===== config.mk =====
export PLATFORM = asap7
export DESIGN_NAME = imem_fetch_ctrl
export DESIGN_NICKNAME = d
export VERILOG_FILES = /design/src/rtl/imem_fetch_ctrl.sv
export SDC_FILE = /design/constraint.sdc
export NUM_CORES = 1
export LEC_CHECK = 0
export BUFFER_PORTS_ARGS = -buffer_cell BUFx2_ASAP7_75t_R
export CAP_MARGIN = 5
export CORE_ASPECT_RATIO = 1.5
export CORE_MARGIN = 1.5
export CORE_UTILIZATION = 41
export CORNER = BC
export CTS_CLUSTER_DIAMETER = 10
export CTS_CLUSTER_SIZE = 8
export DETAILED_ROUTE_END_ITERATION = 12
export HOLD_SLACK_MARGIN = 12.0
export SETUP_SLACK_MARGIN = 15.0
export SYNTH_ARGS = -nofsm -noshare
export SYNTH_HDL_FRONTEND = slang
export SYNTH_SLANG_ARGS = --single-unit

===== constraint.sdc =====
# times in ps, capacitances in fF
create_clock -name clk -period 450 [get_ports clk]
set_clock_uncertainty 5 [all_clocks]
set_input_delay 0 -clock clk [delete_from_list [all_inputs] [get_ports clk]]
set_output_delay 0 -clock clk [all_outputs]
set_load 3 [all_outputs]

===== src/rtl/imem_fetch_ctrl.sv =====
// Instruction-fetch sequencer: owns the PC, tracks reads through a MEM_LAT tag pipe, buffers words for decode.
// Issue-to-if_valid latency is MEM_LAT cycles; issue stalls unless in-flight + buffered < FIFO_DEPTH.
module imem_fetch_ctrl #(
    parameter logic [31:0] RESET_PC   = 32'h0000_0000,
    parameter int unsigned MEM_LAT    = 1,
    parameter int unsigned FIFO_DEPTH = 2
) (
    input  logic        clk,
    input  logic        rst_n,
    input  logic        fetch_en,
    output logic [31:0] imem_addr,
    input  logic [31:0] imem_rdata,
    input  logic        redirect_i,
    input  logic [31:0] redirect_pc,
    output logic        if_valid,
    input  logic        if_ready,
    output logic [31:0] if_instr,
    output logic [31:0] if_pc,
    output logic        busy
);

    localparam int PW = $clog2(FIFO_DEPTH);
    localparam int CW = $clog2(FIFO_DEPTH + MEM_LAT) + 1;

    typedef enum logic {IDLE, RUN} state_t;

    state_t         state_q;
    logic [31:0]    pc_q;
    logic           epoch_q;
    logic [31:0]    fifo_instr_q [FIFO_DEPTH];
    logic [31:0]    fifo_pc_q    [FIFO_DEPTH];
    logic [PW-1:0]  rd_ptr_q;
    logic [PW-1:0]  wr_ptr_q;
    logic [PW:0]    cnt_q;

    logic           issue;
    logic           ret_vld;
    logic [31:0]    ret_pc;
    logic           ret_epoch;
    logic [CW-1:0]  inflight;
    logic           pipe_busy;
    logic           enq;
    logic           deq;

    assign imem_addr = pc_q;
    assign if_valid  = (cnt_q != '0);
    assign if_instr  = if_valid ? fifo_instr_q[rd_ptr_q] : 32'h0;
    assign if_pc     = if_valid ? fifo_pc_q[rd_ptr_q]    : 32'h0;
    assign deq       = if_valid & if_ready;
    assign issue     = (state_q == RUN) && !redirect_i &&
                       ((inflight + CW'(cnt_q)) < CW'(FIFO_DEPTH));
    assign enq       = ret_vld && (ret_epoch == epoch_q) && !redirect_i;
    assign busy      = issue | pipe_busy | (cnt_q != '0);

    // With MEM_LAT = 1 the memory answers in the issue cycle, so the tag never needs a register.
    if (MEM_LAT == 1) begin : g_comb
        assign ret_vld   = issue;
        assign ret_pc    = pc_q;
        assign ret_epoch = epoch_q;
        assign inflight  = '0;
        assign pipe_busy = 1'b0;
    end else begin : g_pipe
        localparam int NS = MEM_LAT - 1;
        logic [NS-1:0] vld_q;
        logic [31:0]   tpc_q [NS];
        logic [NS-1:0] tep_q;

        always_ff @(posedge clk or negedge rst_n) begin
            if (!rst_n) begin
                vld_q <= '0;
                tep_q <= '0;
                for (int i = 0; i < NS; i++) tpc_q[i] <= 32'h0;
            end else begin
                vld_q[0] <= issue;
                tpc_q[0] <= pc_q;
                tep_q[0] <= epoch_q;
                // Killing stale tags on redirect keeps back-to-back redirects from aliasing the 1-bit epoch.
                for (int i = 1; i < NS; i++) begin
                    vld_q[i] <= vld_q[i-1] & ~redirect_i;
                    tpc_q[i] <= tpc_q[i-1];
                    tep_q[i] <= tep_q[i-1];
                end
            end
        end

        always_comb begin
            inflight = '0;
            for (int i = 0; i < NS; i++) inflight = inflight + CW'(vld_q[i]);
        end

        assign ret_vld   = vld_q[NS-1];
        assign ret_pc    = tpc_q[NS-1];
        assign ret_epoch = tep_q[NS-1];
        assign pipe_busy = |vld_q;
    end

    always_ff @(posedge clk or negedge rst_n) begin
        if (!rst_n) begin
            state_q  <= IDLE;
            pc_q     <= RESET_PC;
            epoch_q  <= 1'b0;
            rd_ptr_q <= '0;
            wr_ptr_q <= '0;
            cnt_q    <= '0;
            for (int i = 0; i < FIFO_DEPTH; i++) begin
                fifo_instr_q[i] <= 32'h0;
                fifo_pc_q[i]    <= 32'h0;
            end
        end else begin
            case (state_q)
                IDLE:    if (fetch_en)  state_q <= RUN;
                RUN:     if (!fetch_en) state_q <= IDLE;
                default:                state_q <= IDLE;
            endcase

            if (redirect_i) begin
                pc_q    <= {redirect_pc[31:2], 2'b00};
                epoch_q <= ~epoch_q;
            end else if (issue) begin
                pc_q    <= pc_q + 32'd4;
            end

            if (enq) begin
                fifo_instr_q[wr_ptr_q] <= imem_rdata;
                fifo_pc_q[wr_ptr_q]    <= ret_pc;
            end

            // A transfer in the redirect cycle still completes; everything behind it is flushed.
            if (redirect_i) begin
                rd_ptr_q <= rd_ptr_q + PW'(deq);
                wr_ptr_q <= rd_ptr_q + PW'(deq);
                cnt_q    <= '0;
            end else begin
                if (enq) wr_ptr_q <= wr_ptr_q + PW'(1);
                if (deq) rd_ptr_q <= rd_ptr_q + PW'(1);
                cnt_q <= cnt_q + (PW+1)'(enq) - (PW+1)'(deq);
            end
        end
    end

    a_no_overflow: assert property (@(posedge clk) disable iff (!rst_n)
        !(enq && !deq && (cnt_q == (PW+1)'(FIFO_DEPTH))))
        else $error("imem_fetch_ctrl: output FIFO overflow");

endmodule


==> qor.yml, run 1 <==
outcome: "complete, no violations"
max_stage_delay_ps: 68
async_flop_share_pct: 100
worst-path-stages: 4
setup_viol: 0
cts_buffers: 17
crit_path_max_fanout: 43
clock-sinks: 159
h-tree-depth: 4
r2r-start: "state_q"
synth_cells: 900
cts_root_buffer: "BUFx8"
via_per_inst: 6.27
drive_above_1_share_pct: 52.2
slew_violations: 0
finalHoldViolCount: 0
cts_max_path_buffers: 2
postCtsResizedCells: 0
worstMarginPinSlew_ps: 267
post_dp_cell_area_um2: 146
grt_max_degree: 90
leakagePower_nw: 94.0
peakVddDrop_mv: 6.18
num_vias: 11000
die_h_um: 24.6
multi_input_area_um2: 56.6
syn-mean-instance-area_um2: 0.141
gp_congestion: 0.518
final_nets: 1647
grtUsageTotal_pct: 9.12
fp.dieW_um: 17.4
n_fill_cell: 1661
start_util_pct: 41.6
hp-class: "input port to async pin"
cp_data_arrival_time_ps: 308
max-slew-margin-rel_pct: 16.5
grt_pass1_wl_mm: 5.06
drtIter0Drc: 180
required_ps: 445
setup_ws_ps: 137
post-route-period-util_pct: 69.6
ys_seq_area_share_pct: 47.5
seqCellArea_um2: 60.3
rows: 79
tns_ps: 0
ys_types: 38
cp_cell_sequence: "NAND2x1, BUFx3, OA211x2, BUFx2"
path_buf_inv: 2
synth_area_um2: 127
ioPinCount: 167
port_buffers: 160
p_per_area_nw_per_um2: 15000
dominantRegCellSynth: "DFFASRHQNx1"
clkLatencyLatePin_ps: 60
synthToLayoutAreaGrowth_pct: 43.6
endpoint_kind: "output pin"
crit_type: "register to output pin"
clkTransAtPathRegs_ps: 10
ys_seq_elements: 159
avgRoutedWirePerCell_um: 1.88
post-place-ws_ps: 161
design.die.area_um2: 426
reg2regPathDepth: 6
fmax_mhz: 3190
drtPass1Iterations: 4
worstReg2RegEnd: "fifo_instr_q[59]"
wirelength_mm: 3.30
path_delay_family: "flip-flops"
final_area_um2: 182
grt_pass1_vias: 9852
max-cap-violations: 0
start_kind: "register"
r2r_setup_slack_ps: 144
n_antenna_cell: 0
postRouteAntennaNets: 0
drc_errors: 0
rsz0062_at_grt: "no"
fin_crit_ps: 313
crit_path_top_delay_cell: "DFFASRHQNx1"
gr-total-overflow: 0
coreArea_um2: 305
cts_tree: "built"
yosys_warnings: 1
detailed_place_hpwl_mm: 2.05
metal layers:
layer | global-route usage (%) | up-vias | wire, um
M7 | 0 | - | 0
M6 | 0 | 0 | 0
M5 | 2.21 | 0 | 89
M4 | 2.79 | 89 | 283
M3 | 19.5 | 559 | 1730
M2 | 19.8 | 6102 | 1190
M1 | - | 4223 | -
worst min-delay path: cells and delay by family:
family	cells	cell delay, ps
buffers and inverters	7	97
Yosys cell counts, types with 3 or more instances:
cell type	count	area share (%)
OA221x2	6	1.1
AO221x1	4	0.46
OR2x2	13	0.90
AND3x1	5	0.34
OA211x2	72	6.6
NOR3x1	5	0.63
BUFx3	7	0.48
OR5x1	19	1.7
AND4x1	7	0.56
BUFx2	68	3.9
OAI21x1	9	0.83
AO21x1	65	4.5
OR4x1	24	1.9
NAND2x1	133	9.2
AND2x2	50	3.4
INVx1	102	3.5
XNOR2x2	6	0.76
DFFASRHQNx1	159	47
OR3x1	16	1.1
OA21x2	67	5.4
AND5x1	3	0.28
NOR2x1	39	2.7
cell type report:
type | instances | share of cell area, %
Multi-Input combinational cell | 561 | 31.0
Sequential cell | 159 | 33.0
Timing Repair Buffer | 573 | 23.2
Inverter | 103 | 2.48
Clock buffer | 19 | 3.17
Tie cell | 163 | 3.91
Clock inverter | 13 | 0.664
Tap cell | 158 | 2.53
per-stage QoR:
stage	hold WS, ps	utilization (%)	power, W	instances
global placement	-3.92	47.8	0.00196	1314
floorplan	-21.9	-	0.00180	1061
global route	12.7	59.8	0.00284	1749
CTS	-45.7	56.6	0.00271	1618
detailed placement	-3.87	47.8	0.00196	1314
finish	11.4	59.8	0.00274	1749
power breakdown:
| part | leakage, nW | internal (W) | switching, W |
|---|---|---|---|
| sequential | 18.9 | 0.000829 | 0.000164 |
| combinational | 68.4 | 0.000604 | 0.000500 |
| clock | 6.76 | 0.000387 | 0.000258 |
cells in the final DEF, fill, tap and decap left out, drive strengths merged, types with 18 or more instances in the layout:
cell type	n
NAND2	133
OR4	25
TIEHI	159
AO21	65
OA211	72
AND2	50
DFFASRHQN	159
NOR2	39
OR3	18
BUF	592
OA21	67
OR5	19
INV	116
sequential cells by signal, indices dropped and copies added (netlist names):
| name | flops |
|---|---|
| fifo_instr_q | 64 |
| state_q | 1 |
| cnt_q | 2 |
| rd_ptr_q | 1 |
| wr_ptr_q | 1 |
| imem_addr | 30 |
| fifo_pc_q | 60 |
worst max-delay path by stage:
stage,startpoint,to,slack [ps]
6_report,cnt_q[1],if_instr[5],137
5_1_grt,cnt_q[1],if_pc[27],124
4_1_cts,cnt_q[1],if_pc[22],137
3_5_place_dp,state_q,fifo_instr_q[56],161
3_3_place_gp,state_q,fifo_instr_q[56],161
2_1_floorplan,imem_addr[7],imem_addr[24],237
what timing repair did:
item | CTS | global route
setup buffers | 0 | 0
hold endpoints to repair | 258 | 37
hold buffers | 272 | 131
cells by family (layout without fill, tap and decap cells):
family                 count (synthesis)  in the layout  share of synthesized area [%]
AND/OR/NAND/NOR                      320            320                           23.4
other                                  2            163                         0.0689
buffers and inverters                178            708                           7.94
AO/OA/AOI/OAI                        235            235                           20.4
flip-flops                           159            159                           47.5
XOR/XNOR                               6              6                          0.758
Note: power is estimated with default switching activity, not from simulation.
==> run 2: changes to the inputs <==
--- a/config.mk
+++ b/config.mk
@@ -5,6 +5,7 @@
 export SDC_FILE = /design/constraint.sdc
 export NUM_CORES = 1
 export LEC_CHECK = 0
+export ABC_AREA = 1
 export BUFFER_PORTS_ARGS = -buffer_cell BUFx2_ASAP7_75t_R
 export CAP_MARGIN = 5
 export CORE_ASPECT_RATIO = 1.5
==> constraint.sdc (replaced) <==
# times in ps, capacitances in fF
create_clock -name clk -period 320 [get_ports clk]
set_clock_uncertainty 5 [all_clocks]
set_input_delay 0 -clock clk [delete_from_list [all_inputs] [get_ports clk]]
set_output_delay 0 -clock clk [all_outputs]
set_load 3 [all_outputs]
==> run 2 against run 1 <==
Sequential share of layout area fell by 1.3 points. Synthesized cell count rose by 8.7%. Flip-flop and latch count did not move. Sequential power rose by 46%. Core utilization fell by 0.70 points. Setup slack got worse by 93 ps. Critical endpoint is now if_instr[4].
==> qor.yml, run 2 <==
outcome: "complete, no violations"  # unchanged
coreArea_um2: 321  # was 305 um^2
reg2regPathDepth: 6  # unchanged
grt_pass1_wl_mm: 5.24  # was 5.06 mm
synth_cells: 978  # was 900
slew_violations: 0  # unchanged
clkTransAtPathRegs_ps: 10  # about the same
worstMarginPinSlew_ps: 168  # was 267 ps
postCtsResizedCells: 0  # unchanged
r2r_setup_slack_ps: 49  # was 144 ps
clkLatencyLatePin_ps: 60  # about the same
n_antenna_cell: 0  # unchanged
grt_pass1_vias: 9906  # was 9852
leakagePower_nw: 97.3  # was 94.0 nW
wl_m4_um: 226  # was 283 um
dr_wl_m3_mm: 1.88  # was 1.73 mm
power_w: 0.00389  # was 0.00274 W
grtUsageTotal_pct: 9.18  # was 9.12%
gr-usage-m3_pct: 20.5  # was 19.5%
top_register: "fifo_instr_q"  # unchanged
ys_seq_elements: 159  # unchanged
cp_data_arrival_time_ps: 271  # was 308 ps
design.die.area_um2: 444  # was 426 um^2
top_usage_layer: "M3"  # was M2
fmax_mhz: 3620
syn-mean-instance-area_um2: 0.136  # was 0.141 um^2
die_h_um: 25.1  # was 24.6 um
rsz0062_at_grt: "no"  # unchanged
drc_errors: 0  # unchanged
synthToLayoutAreaGrowth_pct: 42.6  # was 43.6%
drt-m2-wl_mm: 1.26  # was 1.19 mm
max-cap-violations: 0  # unchanged
post-place-ws_ps: 44.9  # was 161 ps
use_m4_pct: 2.54  # was 2.79%
yosys-top-cells-area: "DFFASRHQNx1, NAND2x1, OA21x2"  # was DFFASRHQNx1, NAND2x1, OA211x2
gr-total-overflow: 0  # unchanged
cts_root_buffer: "BUFx8"  # unchanged
stdcell_count: 1845  # was 1749
fin_util_pct: 59.1  # was 59.8%
cts_buffers: 17  # unchanged
layout_common_cells: "BUFx2, NAND2x1, DFFASRHQNx1, TIEHIx1, INVx1"  # was BUFx2, DFFASRHQNx1, TIEHIx1
postRouteAntennaNets: 0  # unchanged
synth_area_um2: 133  # was 127 um^2
holdCritStartpoint: "redirect_pc[10]"
drtIter0Drc: 155  # was 180
grt_max_degree: 77  # was 90
gp_congestion: 0.535  # was 0.518
via_per_inst: 6.00  # was 6.27
synth_top_area_share_pct: 45.3  # was 47.5%
grt_use_m2_pct: 19.4  # was 19.8%
endpoint_kind: "output pin"  # unchanged
drtPass1Iterations: 4  # unchanged
avgRoutedWirePerCell_um: 1.86  # was 1.88 um
largest_reg_flops: 64  # unchanged
h-tree-depth: 4  # unchanged
place_inst: 1398  # was 1314
netlist_top_cells_count: "NAND2x1, DFFASRHQNx1, INVx1"  # was DFFASRHQNx1, NAND2x1, INVx1
peakVddDrop_mv: 8.74  # was 6.18 mV
n_fill_cell: 1675  # was 1661
fp.dieW_um: 17.7  # was 17.4 um
cts_tree: "built"  # unchanged
min_delay_worst_endpoint: "imem_addr[10]"
fin_crit_ps: 276
ioPinCount: 167  # unchanged
yosysTopAreaCell: "DFFASRHQNx1"  # unchanged
worstReg2RegEnd: "fifo_instr_q[40]"  # was fifo_instr_q[59]
async_flop_share_pct: 100  # unchanged
required_ps: 315  # was 445 ps
final_nets: 1740  # was 1647
r2r-start: "cnt_q[1]"  # was state_q
post-route-period-util_pct: 86.3
detailed_place_hpwl_mm: 2.22  # was 2.05 mm
ys_seq_area_share_pct: 45.3  # was 47.5%
dominantRegCellSynth: "DFFASRHQNx1"  # unchanged
rows: 81  # was 79
synth.most_common_cell: "NAND2x1"  # was DFFASRHQNx1
crit_type: "register to output pin"  # unchanged
setup_ws_ps: 43.9  # was 137 ps
crit_path_max_fanout: 26  # was 43
tns_ps: 0  # unchanged
clock-sinks: 159  # unchanged
ys_types: 31  # was 38
start_util_pct: 41.4  # was 41.6%
cts_max_path_buffers: 2  # unchanged
finalHoldViolCount: 0  # unchanged
num_vias: 11100  # was 11000
port_buffers: 160  # unchanged
max-slew-margin-rel_pct: 47.4  # was 16.5%
yosys_warnings: 1  # unchanged
wirelength_mm: 3.44  # was 3.30 mm
setup_viol: 0  # unchanged
hp-class: "input port to register"  # was input port to async pin
drive_above_1_share_pct: 48.0  # was 52.2%
start_kind: "register"  # unchanged
holdPathStages: 8
layout_commonest_cell: "BUFx2"  # unchanged
p_per_area_nw_per_um2: 20500  # was 15000 nW/um^2
run 2: cells by family after synthesis:
family | count (synthesis) | share of synthesized area, %
simple gates | 332 | 22.4
compound gates | 283 | 23.1
buf+inv | 199 | 8.82
flops | 159 | 45.3
xor+xnor | 3 | 0.362
other cells | 2 | 0.0657
run 2: repair_timing:
item | 4_1_cts | 5_1_grt
hold buffers | 290 | 124
endpoints found under the setup margin | 0 | 8
setup buffers | 0 | 2
hold endpoints to repair | 258 | 198
run 2: layer usage:
metal  vias to the layer above  part of all wire [%]
M1                        4343                     -
M2                        6170                    37
M3                         478                    55
M4                          80                   6.6
M5                           0                   2.3
M6                           0                     0
M7                           -                     0
run 2: worst max-delay path: stages (launching register included):
cell and delay, ps:
DFFASRHQNx1 61, NAND2x1 48, BUFx6f 32, OA211x2 37, BUFx2 18
run 2: cell type report:
cell class	count	area [um^2]	area share, %
Multi-Input combinational cell	618	61.0	32.1
Sequential cell	159	60.3	31.8
Timing Repair Buffer	591	44.2	23.3
Tie cell	163	7.13	3.76
Clock buffer	23	6.39	3.37
Inverter	121	5.37	2.83
Tap cell	162	4.72	2.49
Clock inverter	8	0.627	0.330
run 2: metrics by stage:
stage | hold slack (ps) | area (um^2)
floorplan | -21.9 | 140
global placement | -2.38 | 152
detailed placement | -2.45 | 152
CTS | -49.4 | 180
global route | 12.8 | 190
finish | 13.9 | 190
run 2: worst max-delay path by stage:
| stage | start | to | slack (ps) | cells past startpoint |
|---|---|---|---|---|
| 2_1_floorplan | imem_addr[2] | imem_addr[31] | 126 | 8 |
| 3_3_place_gp | cnt_q[1] | fifo_instr_q[49] | 47 | 5 |
| 3_5_place_dp | cnt_q[1] | fifo_instr_q[42] | 45 | 5 |
| 4_1_cts | cnt_q[1] | fifo_instr_q[41] | 32 | 6 |
| 5_1_grt | cnt_q[1] | if_instr[4] | 31 | 4 |
| 6_report | cnt_q[1] | if_instr[4] | 44 | 4 |
run 2: power breakdown:
group	internal (W)	leakage [nW]	switching, W	total [W]
clock	0.000580	6.81	0.000336	0.000917
sequential	0.00120	19.2	0.000247	0.00145
combinational	0.000795	71.3	0.000731	0.00153
total	0.00257	97.3	0.00131	0.00389
==> run 3: changes to the inputs <==
--- a/config.mk
+++ b/config.mk
@@ -16,6 +16,7 @@
 export CTS_CLUSTER_SIZE = 8
 export DETAILED_ROUTE_END_ITERATION = 12
 export HOLD_SLACK_MARGIN = 12.0
+export MAX_ROUTING_LAYER = M5
 export SETUP_SLACK_MARGIN = 15.0
 export SYNTH_ARGS = -nofsm -noshare
 export SYNTH_HDL_FRONTEND = slang
==> run 3 against run 2 <==
Register-to-register slack got worse by 7 ps. Wire length down 0.64%. Via count decreased by 0.90%. Fmax down 0.76%. Die area is the same. Critical path depth increased by 2. Power grew 0.54%. Sequential share of layout area barely moved. Cell area about the same. Flip-flop and latch count unchanged. Final cell count grew 0.16%. Core utilization about the same. Critical endpoint is now fifo_instr_q[45]. Largest cell class unchanged.
==> qor.yml, run 3 (synthesis gave the netlist of run 2 again) <==
drive_above_1_share_pct: 48.1  # was 48.0%
r2r-start: "cnt_q[1]"  # unchanged
worstMarginPinSlew_ps: 140  # was 168 ps
drc_errors: 0  # unchanged
min_delay_worst_endpoint: "fifo_instr_q[5]"  # was imem_addr[10]
wirelength_mm: 3.41  # was 3.44 mm
hp-class: "input port to register"  # unchanged
final_nets: 1743  # was 1740
path_delay_family: "buffers and inverters"  # was flip-flops
grt_max_degree: 77  # unchanged
grt_pass1_wl_mm: 5.21  # was 5.24 mm
n_antenna_cell: 0  # unchanged
h-tree-depth: 4  # unchanged
critical_path.startpoint: "cnt_q[1]"  # unchanged
dr_wl_m3_mm: 1.85  # was 1.88 mm
clock-sinks: 159  # unchanged
ioPinCount: 167  # unchanged
reg2regPathDepth: 6  # unchanged
top_register: "fifo_instr_q"  # unchanged
max_stage_delay_ps: 60  # was 61 ps
avgRoutedWirePerCell_um: 1.85  # was 1.86 um
cts_root_buffer: "BUFx8"  # unchanged
rsz0062_at_grt: "no"  # unchanged
detailed_place_hpwl_mm: 2.20  # was 2.22 mm
postCtsResizedCells: 0  # unchanged
holdCritStartpoint: "imem_rdata[5]"  # was redirect_pc[10]
crit_type: "register to register"  # was register to output pin
post-route-period-util_pct: 86.9  # was 86.3%
layout_commonest_cell: "BUFx2"  # unchanged
fp.dieW_um: 17.7  # unchanged
endpoint_kind: "register"  # was output pin
holdWs_ps: 13.1  # was 13.9 ps
setup_viol: 0  # unchanged
drtIter0Drc: 171  # was 155
p_per_area_nw_per_um2: 20600  # was 20500 nW/um^2
outcome: "complete, no violations"  # unchanged
cp_data_arrival_time_ps: 317  # was 271 ps
design.die.area_um2: 444  # unchanged
leakagePower_nw: 96.8  # was 97.3 nW
synthToLayoutAreaGrowth_pct: 42.6  # about the same
num_vias: 11000  # was 11100
wl_m4_um: 237  # was 226 um
post_dp_cell_area_um2: 152  # about the same
worstReg2RegEnd: "fifo_instr_q[45]"  # was fifo_instr_q[40]
die_h_um: 25.1  # unchanged
layout_common_cells: "BUFx2, NAND2x1, DFFASRHQNx1, TIEHIx1, INVx1"  # unchanged
final_area_um2: 190  # about the same
cp_cell_sequence: "NAND2x2, INVx3, NAND2x2, BUFx6f, OA21x2, BUFx2"  # was NAND2x1, BUFx6f, OA211x2, BUFx2
max-slew-margin-rel_pct: 56.3  # was 47.4%
n_fill_cell: 1741  # was 1675
path_buf_inv: 3  # was 2
via_per_inst: 5.94  # was 6.00
clkLatencyLatePin_ps: 61  # was 60 ps
start_util_pct: 41.4  # unchanged
slew_violations: 0  # unchanged
port_buffers: 160  # unchanged
worst-path-stages: 6  # was 4
grtUsageTotal_pct: 11.9  # was 9.18%
fin_crit_ps: 278  # was 276 ps
drtPass1Iterations: 4  # unchanged
postRouteAntennaNets: 0  # unchanged
crit_path_top_delay_cell: "DFFASRHQNx1"  # unchanged
fmax_mhz: 3590  # was 3620 MHz
cts_max_path_buffers: 2  # unchanged
tns_ps: 0  # unchanged
rows: 81  # unchanged
cpMostUsedCell: "NAND2x2"
post-place-ws_ps: 67.8  # was 44.9 ps
coreArea_um2: 321  # unchanged
crit_path_max_fanout: 76  # was 26
r2r_setup_slack_ps: 42  # was 49 ps
gp_congestion: 0.568  # was 0.535
setup_ws_ps: 41.8  # was 43.9 ps
hold_buffers: 288  # was 290
post-cts-setup-buffers: 0  # unchanged
cts_buffers: 17  # unchanged
clkTransAtPathRegs_ps: 10  # about the same
largest_reg_flops: 64  # unchanged
holdPathStages: 7  # was 8
drt-m2-wl_mm: 1.24  # was 1.26 mm
required_ps: 358  # was 315 ps
grt_pass1_vias: 9914  # was 9906
max-cap-violations: 0  # unchanged
cts_tree: "built"  # unchanged
start_kind: "register"  # unchanged
gr-total-overflow: 0  # unchanged
finalHoldViolCount: 0  # unchanged
peakVddDrop_mv: 7.43  # was 8.74 mV
[run 3: changes by cell type in the layout (fill, tap and decap cells not counted)]
| cell | change |
|---|---|
| BUFx3 | -1 |
| INVx3 | -2 |
| BUFx2 | +5 |
| BUFx24 | -1 |
| INVx4 | +1 |
| BUFx12 | +1 |
[run 3: routing by layer]
| metal | vias to the layer above | track usage, % | part of all wire (%) |
|---|---|---|---|
| M1 | 4349 | - | - |
| M6 | 0 | - | 0 |
| M4 | 93 | 2.52 | 6.9 |
| M5 | 0 | 2.17 | 2.5 |
| M7 | - | - | 0 |
| M2 | 6026 | 18.9 | 36 |
| M3 | 503 | 20.6 | 54 |
[run 3: worst min-delay path: cells and delay by family]
family                 cells  cell delay, ps
buffers and inverters      6              72
AO/OA/AOI/OAI              1              16
[run 3: final cells by class]
class | count | area, um^2 | area share (%)
Sequential cell | 159 | 60.3 | 31.8
Inverter | 121 | 5.37 | 2.83
Timing Repair Buffer | 594 | 44.1 | 23.2
Tap cell | 162 | 4.72 | 2.49
Tie cell | 163 | 7.13 | 3.76
Clock inverter | 7 | 0.569 | 0.300
Multi-Input combinational cell | 618 | 61.0 | 32.1
Clock buffer | 24 | 6.62 | 3.49
[run 3: report_power, final]
group,internal (W),switching (W),total [W]
Combinational,0.000797,0.000732,0.00153
Clock,0.000600,0.000335,0.000935
Sequential,0.00120,0.000247,0.00145
[run 3: per-stage QoR]
step           utilization [%]  instances  power, W
6_report                  59.1       1848   0.00391
5_1_grt                   59.1       1848   0.00404
4_1_cts                   56.1       1717   0.00387
3_5_place_dp              47.3       1398   0.00278
3_3_place_gp              47.3       1398   0.00278
2_1_floorplan                -       1139   0.00257
[run 3: worst max-delay path by stage]
stage                                   to
after floorplan              imem_addr[31]
after global placement    fifo_instr_q[42]
after detailed placement  fifo_instr_q[48]
after CTS                     if_instr[17]
after global routing          if_instr[14]
final                     fifo_instr_q[45]
